===== src/rtl/adc_cfg_seq_if.sv =====
// Slow-control / serializer bundle for the ADC config sequencer.
// master: request side (INIT/SINGLE/SEL_ADR/ABORT); slave: sequencer.
interface adc_cfg_seq_if #(
  parameter int ADR_W = 5
);
  logic             INIT;
  logic             SINGLE;
  logic [ADR_W-1:0] SEL_ADR;
  logic             ABORT;
  logic [ADR_W-1:0] ADR;
  logic             LOAD;
  logic             SCKEN;
  logic             SHEN;
  logic             DONE;
  logic             BUSY;
  logic             ERR;

  modport master (
    output INIT,
    output SINGLE,
    output SEL_ADR,
    output ABORT,
    input  ADR,
    input  LOAD,
    input  SCKEN,
    input  SHEN,
    input  DONE,
    input  BUSY,
    input  ERR
  );

  modport slave (
    input  INIT,
    input  SINGLE,
    input  SEL_ADR,
    input  ABORT,
    output ADR,
    output LOAD,
    output SCKEN,
    output SHEN,
    output DONE,
    output BUSY,
    output ERR
  );
endinterface


===== src/rtl/adc_cfg_seq.sv =====
// ADC config sequencer: walks FIRST_ADDR..LAST_ADDR (or one SEL_ADR),
// issuing LOAD then a SHIFT_LEN-cycle SCKEN/SHEN window per word.
// Ports: CLK, RST (sync, active-high), bus (adc_cfg_seq_if.slave):
//   in  INIT, SINGLE, SEL_ADR, ABORT
//   out ADR, LOAD, SCKEN, SHEN, DONE, BUSY, ERR
// Optional: define ADC_CFG_SEQ_TMR_EN for triplicated, voted state.
module adc_cfg_seq #(
  parameter int               ADR_W      = 5,
  parameter logic [ADR_W-1:0] FIRST_ADDR = '0,
  parameter logic [ADR_W-1:0] LAST_ADDR  = ADR_W'(16),
  parameter int               SHIFT_LEN  = 46,
  parameter int               GAP_CYC    = 0
) (
  input logic          CLK,
  input logic          RST,
  adc_cfg_seq_if.slave bus
);

  localparam int SW = $clog2(SHIFT_LEN + 1);
  localparam int GW =
    (GAP_CYC > 0) ? $clog2(GAP_CYC + 1) : 1;

  localparam logic [SW-1:0] SH_LAST =
    SW'(SHIFT_LEN - 1);
  localparam logic [GW-1:0] GP_LAST =
    (GAP_CYC > 0) ? GW'(GAP_CYC - 1) : '0;

  typedef enum logic [2:0] {
    S_IDLE,
    S_START,
    S_SHIFT,
    S_GAP,
    S_INCR,
    S_LOAD,
    S_END,
    S_DONE
  } st_e;

  // Every piece of state lives in one packed word so the
  // redundant build can vote it with a single expression.
  typedef struct packed {
    st_e              st;
    logic [SW-1:0]    cnt;
    logic [GW-1:0]    gcnt;
    logic [ADR_W-1:0] adr;
    logic             single;
    logic             lock;
    logic             load;
    logic             scken;
    logic             shen;
    logic             done;
    logic             busy;
    logic             err;
  } reg_t;

  reg_t w_cur;
  reg_t w_nxt;
  logic w_in_rng;

  assign w_in_rng =
    (int'(bus.SEL_ADR) >= int'(FIRST_ADDR)) &&
    (int'(bus.SEL_ADR) <= int'(LAST_ADDR));

`ifdef ADC_CFG_SEQ_TMR_EN
  (* preserve, keep *) reg_t r_cp [3];

  always_comb begin
    w_cur = reg_t'((r_cp[0] & r_cp[1]) |
                   (r_cp[0] & r_cp[2]) |
                   (r_cp[1] & r_cp[2]));
  end

  always_ff @(posedge CLK) begin
    for (int i = 0; i < 3; i++) begin
      if (RST) begin
        r_cp[i] <= '0;
      end else begin
        r_cp[i] <= w_nxt;
      end
    end
  end
`else
  reg_t r_q;

  always_comb begin
    w_cur = r_q;
  end

  always_ff @(posedge CLK) begin
    if (RST) begin
      r_q <= '0;
    end else begin
      r_q <= w_nxt;
    end
  end
`endif

  always_comb begin
    w_nxt     = w_cur;
    w_nxt.err = 1'b0;

    // busy is exactly the set of states where ABORT applies
    if (bus.ABORT && w_cur.busy) begin
      w_nxt.st  = S_IDLE;
      w_nxt.adr = '0;
    end else begin
      unique case (w_cur.st)
        S_IDLE: begin
          // lock holds off repeated ERR while SINGLE stays high
          w_nxt.lock = bus.SINGLE & w_cur.lock;
          if (bus.INIT) begin
            w_nxt.st     = S_START;
            w_nxt.adr    = FIRST_ADDR;
            w_nxt.single = 1'b0;
          end else if (bus.SINGLE && !w_cur.lock) begin
            if (w_in_rng) begin
              w_nxt.st     = S_START;
              w_nxt.adr    = bus.SEL_ADR;
              w_nxt.single = 1'b1;
            end else begin
              w_nxt.err  = 1'b1;
              w_nxt.lock = 1'b1;
            end
          end
        end
        S_START: begin
          w_nxt.st  = S_SHIFT;
          w_nxt.cnt = '0;
        end
        S_SHIFT: begin
          w_nxt.cnt = w_cur.cnt + SW'(1);
          if (w_cur.cnt == SH_LAST) begin
            if (w_cur.single ||
                w_cur.adr == LAST_ADDR) begin
              w_nxt.st = S_END;
            end else if (GAP_CYC > 0) begin
              w_nxt.st   = S_GAP;
              w_nxt.gcnt = '0;
            end else begin
              w_nxt.st = S_INCR;
            end
          end
        end
        S_GAP: begin
          w_nxt.gcnt = w_cur.gcnt + GW'(1);
          if (w_cur.gcnt == GP_LAST) begin
            w_nxt.st = S_INCR;
          end
        end
        S_INCR: begin
          w_nxt.st  = S_LOAD;
          w_nxt.adr = w_cur.adr + ADR_W'(1);
        end
        S_LOAD: begin
          w_nxt.st  = S_SHIFT;
          w_nxt.cnt = '0;
        end
        S_END: begin
          w_nxt.st  = S_DONE;
          w_nxt.adr = '0;
        end
        S_DONE: begin
          if (!bus.INIT && !bus.SINGLE) begin
            w_nxt.st = S_IDLE;
          end
        end
        default: begin
          w_nxt.st  = S_IDLE;
          w_nxt.adr = '0;
        end
      endcase
    end

    // outputs follow the state being entered
    w_nxt.load  = (w_nxt.st == S_START) ||
                  (w_nxt.st == S_LOAD);
    w_nxt.scken = (w_nxt.st == S_START) ||
                  (w_nxt.st == S_SHIFT) ||
                  (w_nxt.st == S_INCR)  ||
                  (w_nxt.st == S_LOAD)  ||
                  (w_nxt.st == S_END);
    w_nxt.shen  = (w_nxt.st == S_SHIFT) ||
                  (w_nxt.st == S_INCR)  ||
                  (w_nxt.st == S_LOAD);
    w_nxt.done  = (w_nxt.st == S_DONE);
    w_nxt.busy  = (w_nxt.st != S_IDLE) &&
                  (w_nxt.st != S_DONE);
  end

  assign bus.ADR   = w_cur.adr;
  assign bus.LOAD  = w_cur.load;
  assign bus.SCKEN = w_cur.scken;
  assign bus.SHEN  = w_cur.shen;
  assign bus.DONE  = w_cur.done;
  assign bus.BUSY  = w_cur.busy;
  assign bus.ERR   = w_cur.err;

endmodule


===== src/flat_wrapper.sv =====
// flat-port wrapper written by rule: the top's interface ports become plain ports
module adc_cfg_seq_flat 
#(
  parameter int               ADR_W      = 5,
  parameter logic [ADR_W-1:0] FIRST_ADDR = '0,
  parameter logic [ADR_W-1:0] LAST_ADDR  = ADR_W'(16),
  parameter int               SHIFT_LEN  = 46,
  parameter int               GAP_CYC    = 0
)
  (CLK, RST, bus_INIT, bus_SINGLE, bus_SEL_ADR, bus_ABORT, bus_ADR, bus_LOAD, bus_SCKEN, bus_SHEN, bus_DONE, bus_BUSY, bus_ERR);
  adc_cfg_seq_if #(.ADR_W(ADR_W)) bus_i ();
  input logic CLK;
  input logic RST;
  input wire logic [$bits(bus_i.INIT)-1:0] bus_INIT;
  input wire logic [$bits(bus_i.SINGLE)-1:0] bus_SINGLE;
  input wire logic [$bits(bus_i.SEL_ADR)-1:0] bus_SEL_ADR;
  input wire logic [$bits(bus_i.ABORT)-1:0] bus_ABORT;
  output wire logic [$bits(bus_i.ADR)-1:0] bus_ADR;
  output wire logic [$bits(bus_i.LOAD)-1:0] bus_LOAD;
  output wire logic [$bits(bus_i.SCKEN)-1:0] bus_SCKEN;
  output wire logic [$bits(bus_i.SHEN)-1:0] bus_SHEN;
  output wire logic [$bits(bus_i.DONE)-1:0] bus_DONE;
  output wire logic [$bits(bus_i.BUSY)-1:0] bus_BUSY;
  output wire logic [$bits(bus_i.ERR)-1:0] bus_ERR;
  assign bus_i.INIT = bus_INIT;
  assign bus_i.SINGLE = bus_SINGLE;
  assign bus_i.SEL_ADR = bus_SEL_ADR;
  assign bus_i.ABORT = bus_ABORT;
  assign bus_ADR = bus_i.ADR;
  assign bus_LOAD = bus_i.LOAD;
  assign bus_SCKEN = bus_i.SCKEN;
  assign bus_SHEN = bus_i.SHEN;
  assign bus_DONE = bus_i.DONE;
  assign bus_BUSY = bus_i.BUSY;
  assign bus_ERR = bus_i.ERR;
  adc_cfg_seq #(.ADR_W(ADR_W), .FIRST_ADDR(FIRST_ADDR), .LAST_ADDR(LAST_ADDR), .SHIFT_LEN(SHIFT_LEN), .GAP_CYC(GAP_CYC)) u_core (.CLK(CLK), .RST(RST), .bus(bus_i));
endmodule

===== config.mk =====
export PLATFORM = asap7
export DESIGN_NAME = adc_cfg_seq_flat
export DESIGN_NICKNAME = d
export VERILOG_FILES = /design/src/rtl/adc_cfg_seq_if.sv /design/src/rtl/adc_cfg_seq.sv /design/src/flat_wrapper.sv
export SDC_FILE = /design/constraint.sdc
export NUM_CORES = 1
export LEC_CHECK = 0
export ABC_AREA = 0
export ABC_CLOCK_PERIOD_IN_PS = 230
export CELL_PAD_IN_SITES_DETAIL_PLACEMENT = 2
export CELL_PAD_IN_SITES_GLOBAL_PLACEMENT = 2
export CORE_MARGIN = 2
export CORE_UTILIZATION = 34
export CORNER = TC
export DETAILED_ROUTE_END_ITERATION = 16
export DONT_BUFFER_PORTS = 1
export PLACE_DENSITY_LB_ADDON = 0.1
export SLEW_MARGIN = 20
export SYNTH_ARGS = -nofsm -noshare
export SYNTH_HDL_FRONTEND = slang
export SYNTH_SLANG_ARGS = --single-unit
export TNS_END_PERCENT = 5

===== constraint.sdc =====
# times in ps, capacitances in fF
create_clock -name CLK -period 230 [get_ports CLK]
set_input_delay 34.5 -clock CLK [delete_from_list [all_inputs] [get_ports CLK]]
set_output_delay 34.5 -clock CLK [all_outputs]
set_load 0.5 [all_outputs]

==> flow_summary_export.csv, run 1 <==
group,metric,value,unit
logic_synthesis,syn_avg_cell_area,0.126,um2
global_route,grt_max_degree,14,
sta,fmax,4100,MHz
setup_path,crit_cells,5,
sta,min_period_over_period,1.06,
die,rows,28,
setup_path,r2r-end,"u_core.bus.BUSY",
die,design.core.area,59.2,um2
logic_synthesis,synth_compound_area_frac,0.257,
die,dieArea,142,um2
pwr,powerDensity,10800,mW/mm2
pwr,irDropWorstVdd,2.18,mV
route,vias_per_cell,6.00,
route,drt_pass1_iterations,3,
min_path,holdCritStartpoint,"bus_SEL_ADR[0]",
setup_path,crit_path_start,"u_core.r_q[21]",
logic_synthesis,synth_nets,180,
setup_path,cp-start-kind,"register",
route,routed-wl-m4,29,um
min_path,worstHoldPathCells,2,
min_path,hold_class,"in -> reg",
die,die_width,11.9,um
route,drtAntennaViolNets,0,
global_route,grt_pass1_wl,860,um
route,drt_wl_total,549,um
place,postPlaceCellArea,26.1,um2
clock_network,clk_path_buf_depth,2,
setup_path,reg2regPathDepth,5,
sta,hold_viol,0,
place,io_buffer_count,0,
logic_synthesis,synth_area_leaders,"DFFHQNx1, NAND2x1, AND2x2, OA211x2, INVx1",
setup_path,path_delay_family,"compound AO/OA/AOI/OAI gates",
clock_network,clock-root-buffer,"BUFx2",
logic_synthesis,synth_comb_area_leader,"simple AND/OR/NAND/NOR gates",
route,m3_length,266,um
route,dr.first_iter.drc_count,48,
clock_network,cts_tree,"built",
clock_network,htreeDepth,1,
logic_synthesis,synth_ff_type,"DFFHQNx1",
logic_synthesis,synthSimpleGateAreaFrac,0.291,
logic_synthesis,yosys_warnings,1,
flow_run,max_cap_violations,0,
sta,max_slew.worst_pin.slew,56.9,ps
die,start_util,0.361,
final_layout,drive_gt1_frac,0.511,
clock_network,clock-sinks,23,
final_layout,final_area,27.8,um2
logic_synthesis,synth-seq-cells,23,
logic_synthesis,seq_area_frac_synth,0.314,
pwr,p_total,301,uW
final_layout,final_nets,232,
setup_path,path_class,"reg -> reg",
setup_path,path_buf_inv,1,
setup_path,cp_slowest_cell,"DFFHQNx1",
sta,skew,4.82,ps
logic_synthesis,synthTopCellsByCount,"DFFHQNx1, INVx1, NAND2x1",
logic_synthesis,synthXorXnorAreaFrac,0.0225,
logic_synthesis,async_flop_share,0,
setup_path,max_stage_delay,65,ps
run_status,status,"finished, violations left",
global_route,grt_pass1_vias,1737,
route,drt-m2-wl,233,um
clock_network,clk_pin_slew,45,ps
final_layout,fin_cells,277,
die,io_pins,21,
logic_synthesis,syn_area,21.4,um2
min_path,hold_end,"u_core.bus.ADR[0]",
route,avgRoutedWirePerCell,1.98,um
route,drc_errors,0,
run_status,violations,"negative setup slack",
global_route,grt_usage,0.0476,
place,dp_slack,-13.5,ps
logic_synthesis,yosysMostFrequentCell,"DFFHQNx1",
setup_path,cp.arrival,283,ps
global_route,overflow,0,
setup_path,required,270,ps
clock_network,cts_made_buffers,3,
place,gp_congestion,0.545,
sta,rsz0062_at_grt,"true",
final_layout,num_antenna_cells,0,
logic_synthesis,yosys.area.top_type,"DFFHQNx1",
setup_path,cp_max_fo,5,
setup_path,rrSetupSlack,-14,ps
die,fp.dieH,11.9,um
logic_synthesis,yosysTopAreaCellShare,0.314,
logic_synthesis,yosysUniqueCellTypes,39,
sta,min_period,244,ps
sta,finalMaxSlewViolations,0,
sta,setup_viol,11,
setup_path,regToRegStartpoint,"u_core.r_q[21]",
route,via_count,1662,
place,hpwl,436,um
logic_synthesis,postSynthCellCount,170,
sta,layout_setup_ws,-13.8,ps
logic_synthesis,synthAdderAreaFrac,0,
pwr,p_leak,29.2,nW
place,dp_cells,261,
setup_path,path_common_cell,"OA211x2",
sta,relSlewSlack,0.822,
final_layout,synthToLayoutAreaGrowth,29.9,%
clock_network,clock_latency,51,ps
setup_path,worstPathCellList,"BUFx6f -> OR4x2 -> OA211x2 -> OA211x2 -> AOI221x1",
setup_path,crit_path_end_kind,"register",
==> cell families (layout without fill, tap and decap cells) <==
| logic type | count (synthesis) | count (layout) |
|---|---|---|
| buffers and inverters | 36 | 87 |
| AO/OA/AOI/OAI | 45 | 45 |
| AND/OR/NAND/NOR | 63 | 63 |
| XOR/XNOR | 3 | 3 |
| flip-flops | 23 | 23 |
==> worst reg2reg max path, delay by kind of cell (launching register included) <==
kind | cells | stage delay, ps
AO/OA/AOI/OAI | 3 | 97
flip-flops | 1 | 65
buffers and inverters | 1 | 27
AND/OR/NAND/NOR | 1 | 44
==> state kept, by name, summed over array words and instances, names as in the netlist <==
signal,cells
u_core.bus.ERR,1
u_core.bus.DONE,1
u_core.bus.ADR,5
u_core.bus.SCKEN,1
u_core.bus.SHEN,1
u_core.bus.LOAD,1
u_core.r_q,12
u_core.bus.BUSY,1
==> placed cells by master (no fill, tap or decap), types with 6 or more instances in the layout <==
cell and count:
DFFHQNx1 23, OA211x2 8, NAND2x1 14, BUFx2 12, AOI21x1 6, OA21x2 9
INVx1 21, BUFx3 41, BUFx6f 7, AND3x1 9, AO21x1 6, AND2x2 13
==> what timing repair did <==
| item | CTS | global route |
|---|---|---|
| endpoints found under the hold margin | 11 | 3 |
| cloned | 0 | 1 |
| endpoints found under the setup margin | 10 | 19 |
| resized for setup | 2 | 7 |
| setup buffers | 3 | 0 |
| hold buffers | 5 | 3 |
| pin swaps | 3 | 5 |
==> layout make-up <==
class | instances | area [um2]
inverter | 26 | 1.33
fill | 401 | 31.4
sequential | 23 | 6.71
clock buffer | 4 | 0.423
timing repair buffer | 57 | 5.26
multi-input combinational | 111 | 12.4
tap | 56 | 1.63
==> stage by stage <==
step           TNS (ps)  utilization  hold slack, ps
2_1_floorplan      -124            -            50.6
3_5_place_dp      -70.5        0.441            31.7
3_3_place_gp      -45.6        0.441            31.8
5_1_grt            -173        0.469           0.726
6_report          -90.5        0.469            1.60
4_1_cts           -92.1        0.459            1.03
==> power by group <==
group	switching, mW	internal, mW
registers	0.00402	0.128
logic	0.0467	0.0505
clock network	0.0401	0.0318
total	0.0908	0.210
==> worst max-delay path by stage <==
| stage | slack (ps) | endpoint |
|---|---|---|
| global placement | -11 | u_core.bus.SHEN |
| global route | -21 | u_core.bus.BUSY |
| floorplan | -18 | u_core.bus.SHEN |
| detailed placement | -14 | u_core.bus.SHEN |
| CTS | -14 | u_core.bus.SHEN |
| finish | -14 | u_core.bus.BUSY |
==> per-layer routing <==
layer	global-route usage	vias up	share of wire
M7	0	-	0
M4	0.0174	16	0.053
M3	0.0977	37	0.48
M6	0	0	0
M1	-	695	-
M5	0.0120	0	0.035
M2	0.103	914	0.42
Power figures use the tool's default switching activity.
==> run 2: changes to the inputs <==
Settings changed: CELL_PAD_IN_SITES_DETAIL_PLACEMENT 2 to 1, CELL_PAD_IN_SITES_GLOBAL_PLACEMENT 2 to 1.
==> flow_summary_export.csv, run 2 (synthesized netlist as in run 1, its figures left out) <==
group,metric,value,unit
route,avgRoutedWirePerCell,1.89,um
final_layout,final_nets,223,
final_layout,drive_gt1_frac,0.491,
min_path,hold_class,"in -> reg",
sta,setup_viol,9,
sta,max_slew.worst_pin.slew,76.9,ps
route,routed-wl-m4,30,um
die,die_width,11.9,um
min_path,worstHoldPathCells,1,
sta,fmax,4130,MHz
setup_path,cp.arrival,295,ps
pwr,p_leak,27.3,nW
min_path,hold_end,"u_core.bus.SCKEN",
final_layout,final_area,26.7,um2
global_route,grt_pass1_wl,801,um
setup_path,cp-start-kind,"register",
setup_path,path_class,"reg -> reg",
clock_network,clock-root-buffer,"BUFx2",
setup_path,required,283,ps
final_layout,fin_cells,268,
setup_path,r2r-end,"u_core.bus.SHEN",
clock_network,clock_latency,50,ps
clock_network,clk_pin_slew,42,ps
pwr,irDropWorstVdd,2.94,mV
pwr,powerDensity,10400,mW/mm2
run_status,status,"finished, violations left",
min_path,holdCritStartpoint,"RST",
route,dr.first_iter.drc_count,48,
clock_network,cts_tree,"built",
route,drt-m2-wl,209,um
clock_network,clock-sinks,23,
global_route,grt_usage,0.0438,
route,drtAntennaViolNets,0,
setup_path,rrSetupSlack,-12,ps
global_route,overflow,0,
sta,whs,-29.1,ps
place,gp_congestion,0.578,
die,start_util,0.361,
setup_path,cp_max_fo,6,
clock_network,htreeDepth,1,
place,postPlaceCellArea,25.7,um2
flow_run,max_cap_violations,0,
place,hpwl,407,um
global_route,grt_pass1_vias,1651,
setup_path,crit_path_end_kind,"register",
final_layout,synthToLayoutAreaGrowth,24.9,%
place,dp_cells,257,
clock_network,cts_made_buffers,3,
place,io_buffer_count,0,
sta,hold_viol,7,
route,vias_per_cell,6.32,
route,drt_pass1_iterations,3,
die,io_pins,21,
die,design.core.area,59.2,um2
sta,rsz0062_at_grt,"true",
sta,layout_setup_ws,-12.1,ps
run_status,violations,"negative hold slack, negative setup slack",
route,via_count,1693,
die,fp.dieH,11.9,um
clock_network,clk_path_buf_depth,2,
final_layout,layout_commonest_cell,"BUFx3",
die,dieArea,142,um2
setup_path,reg2regPathDepth,6,
setup_path,regToRegStartpoint,"u_core.r_q[22]",
route,drt_wl_total,507,um
sta,relSlewSlack,0.760,
final_layout,largest-register,"u_core.r_q",
sta,skew,6.05,ps
sta,min_period,242,ps
route,m3_length,247,um
final_layout,layout_common_cells,"BUFx3, DFFHQNx1, INVx1",
final_layout,num_antenna_cells,0,
global_route,grt_max_degree,13,
sta,finalMaxSlewViolations,0,
sta,tns,-67.4,ps
die,rows,28,
sta,min_period_over_period,1.05,
final_layout,largest_reg_flops,12,
route,drc_errors,0,
[run 2: through the flow]
stage                     utilization  worst slack [ps]  power, mW
after floorplan                     -             -17.8      0.202
after global placement          0.434             -9.60      0.223
after detailed placement        0.434             -12.3      0.224
after CTS                       0.445             -13.6      0.276
after global routing            0.451             -20.0      0.286
final                           0.451             -12.1      0.277
[run 2: layout make-up]
cell class	count	area, um2
clock buffer	4	0.292
fill	394	32.5
inverter	26	1.33
multi-input combinational	111	12.3
sequential	23	6.71
tap	56	1.63
timing repair buffer	48	4.43
[run 2: timing repair]
action                     in CTS  in global routing
setup buffers                   1                  0
hold endpoints to repair       11                 10
pin swaps                       1                  6
resized for setup               2                  4
setup endpoints to repair      11                 13
hold buffers                    3                  3
gates cloned                    0                  0
[run 2: how the worst max path moves through the flow]
stage,from,endpoint,depth (start not counted)
final,u_core.r_q[22],u_core.bus.SHEN,6
after global routing,u_core.r_q[20],u_core.bus.BUSY,6
after CTS,u_core.r_q[22],u_core.bus.BUSY,6
after detailed placement,u_core.r_q[22],u_core.bus.SHEN,6
after global placement,u_core.r_q[22],u_core.bus.SHEN,6
after floorplan,u_core.r_q[21],u_core.bus.SHEN,7
[run 2: report_power, final]
part | switching [mW] | internal (mW)
Clock | 0.0362 | 0.0178
Sequential | 0.00500 | 0.128
Combinational | 0.0435 | 0.0460
Total | 0.0847 | 0.192
[run 2: worst max-delay path: stages (launching register included)]
cell	delay, ps
DFFHQNx1	60
BUFx6f	23
INVx5	10
OR4x2	38
OA211x2	43
OA211x2	38
AO32x1	33
[run 2: routing by layer]
layer / up-vias / GRT usage / part of all wire
M7: - / 0 / 0
M1: 677 / - / -
M5: 0 / 0.0103 / 0.037
M2: 934 / 0.0918 / 0.41
M4: 19 / 0.0174 / 0.059
M6: 0 / 0 / 0
M3: 63 / 0.0920 / 0.49
==> run 3: changes to the inputs <==
Settings changed: RECOVER_POWER set to 100.
==> flow_summary_export.csv, run 3 (synthesized netlist as in run 1, its figures left out) <==
group,metric,value,unit
min_path,worstHoldPathCells,1,
sta,hold_viol,7,
setup_path,worstPathCellList,"BUFx6f -> INVx5 -> OR4x2 -> OA211x2 -> OA211x2 -> AO32x1",
setup_path,regToRegStartpoint,"u_core.r_q[22]",
sta,min_period,244,ps
final_layout,final_area,26.6,um2
route,drtAntennaViolNets,0,
global_route,grt_pass1_vias,1651,
place,postPlaceCellArea,25.7,um2
die,start_util,0.361,
place,dp_slack,-12.3,ps
clock_network,htreeDepth,1,
flow_run,max_cap_violations,0,
sta,relSlewSlack,0.760,
final_layout,layout_common_cells,"BUFx3, DFFHQNx1, INVx1",
sta,finalMaxSlewViolations,0,
min_path,holdCritStartpoint,"RST",
setup_path,path_common_cell,"OA211x2",
sta,skew,5.78,ps
setup_path,crit_path_end_kind,"register",
setup_path,cp-start-kind,"register",
clock_network,clock-root-buffer,"BUFx2",
clock_network,clock_latency,50,ps
run_status,status,"finished, violations left",
global_route,grt_usage,0.0438,
final_layout,drive_gt1_frac,0.486,
final_layout,largest-register,"u_core.r_q",
setup_path,cp_slowest_cell,"DFFHQNx1",
setup_path,r2r-end,"u_core.bus.SHEN",
clock_network,clock-sinks,23,
route,dr.first_iter.drc_count,48,
route,vias_per_cell,6.27,
route,drc_errors,0,
setup_path,required,282,ps
place,io_buffer_count,0,
die,fp.dieH,11.9,um
route,drt_pass1_iterations,4,
setup_path,crit_path_start,"u_core.r_q[22]",
die,io_pins,21,
global_route,grt_max_degree,13,
route,via_count,1681,
clock_network,clk_pin_slew,42,ps
pwr,irDropWorstVdd,2.94,mV
sta,fmax,4100,MHz
clock_network,cts_tree,"built",
global_route,overflow,0,
min_path,hold_class,"in -> reg",
clock_network,clk_path_buf_depth,2,
final_layout,layout_commonest_cell,"BUFx3",
sta,setup_viol,8,
final_layout,num_antenna_cells,0,
setup_path,max_stage_delay,60,ps
final_layout,largest_reg_flops,12,
setup_path,reg2regPathDepth,6,
route,avgRoutedWirePerCell,1.90,um
sta,layout_setup_ws,-13.7,ps
global_route,grt_pass1_wl,801,um
pwr,p_leak,26.9,nW
clock_network,cts_made_buffers,3,
place,hpwl,407,um
pwr,powerDensity,10300,mW/mm2
die,rows,28,
final_layout,synthToLayoutAreaGrowth,24.2,%
setup_path,rrSetupSlack,-14,ps
route,drt_wl_total,509,um
sta,min_period_over_period,1.06,
sta,whs,-27.4,ps
die,design.core.area,59.2,um2
sta,tns,-69.3,ps
die,die_width,11.9,um
final_layout,final_nets,223,
setup_path,path_class,"reg -> reg",
run_status,violations,"negative hold slack, negative setup slack",
sta,rsz0062_at_grt,"true",
place,gp_congestion,0.578,
min_path,hold_end,"u_core.bus.SCKEN",
sta,max_slew.worst_pin.slew,76.8,ps
die,dieArea,142,um2
setup_path,cp.arrival,296,ps
setup_path,cp_max_fo,6,
[run 3: cell types whose count changed in the layout (fill, tap and decap cells not counted)]
cell	before	now
BUFx3	36	30
BUFx2	10	16
NAND2x2	1	0
NAND2x1	14	15
[run 3: how the worst max path moves through the flow]
stage / to / slack [ps] / cells past startpoint
5_1_grt: u_core.bus.BUSY / -20 / 6
6_report: u_core.bus.SHEN / -14 / 6
2_1_floorplan: u_core.bus.SHEN / -18 / 7
3_3_place_gp: u_core.bus.SHEN / -10 / 6
3_5_place_dp: u_core.bus.SHEN / -12 / 6
4_1_cts: u_core.bus.BUSY / -14 / 6
[run 3: layout make-up]
cell class	count	area [um2]
fill	399	32.6
sequential	23	6.71
multi-input combinational	111	12.2
clock buffer	4	0.292
tap	56	1.63
timing repair buffer	48	4.34
inverter	26	1.33
[run 3: routing by layer]
metal,part of all wire,routed length (um),track usage,vias up
M1,-,-,-,677
M2,0.41,208,0.0918,914
M3,0.49,248,0.0920,71
M4,0.063,32,0.0174,19
M5,0.037,19,0.0103,0
M6,0,0,0,0
M7,0,0,0,-
[run 3: where the power goes]
group          total [mW]  switching [mW]  internal (mW)  leakage [nW]
clock              0.0539          0.0361         0.0178         0.273
combinational      0.0877          0.0429         0.0447          21.6
sequential          0.133         0.00501          0.128          5.09
[run 3: repair_timing]
action,CTS,global route
setup buffers,1,0
pin swaps,1,6
hold buffers,3,3
hold endpoints to repair,11,10
endpoints found under the setup margin,11,13
resized for setup,2,4
[run 3: critical path: cells and delay by family (launching register included)]
kind	cells	cell delay, ps
and+or+nand+nor	1	38
DFF	1	60
AOI/OAI and AO/OA	3	115
buffers and inverters	2	33
[run 3: per-stage QoR]
stage               cells   util  total power [mW]
floorplan             170      -             0.202
global placement      257  0.434             0.223
detailed placement    257  0.434             0.224
CTS                   265  0.445             0.276
global route          268  0.449             0.284
finish                268  0.449             0.275
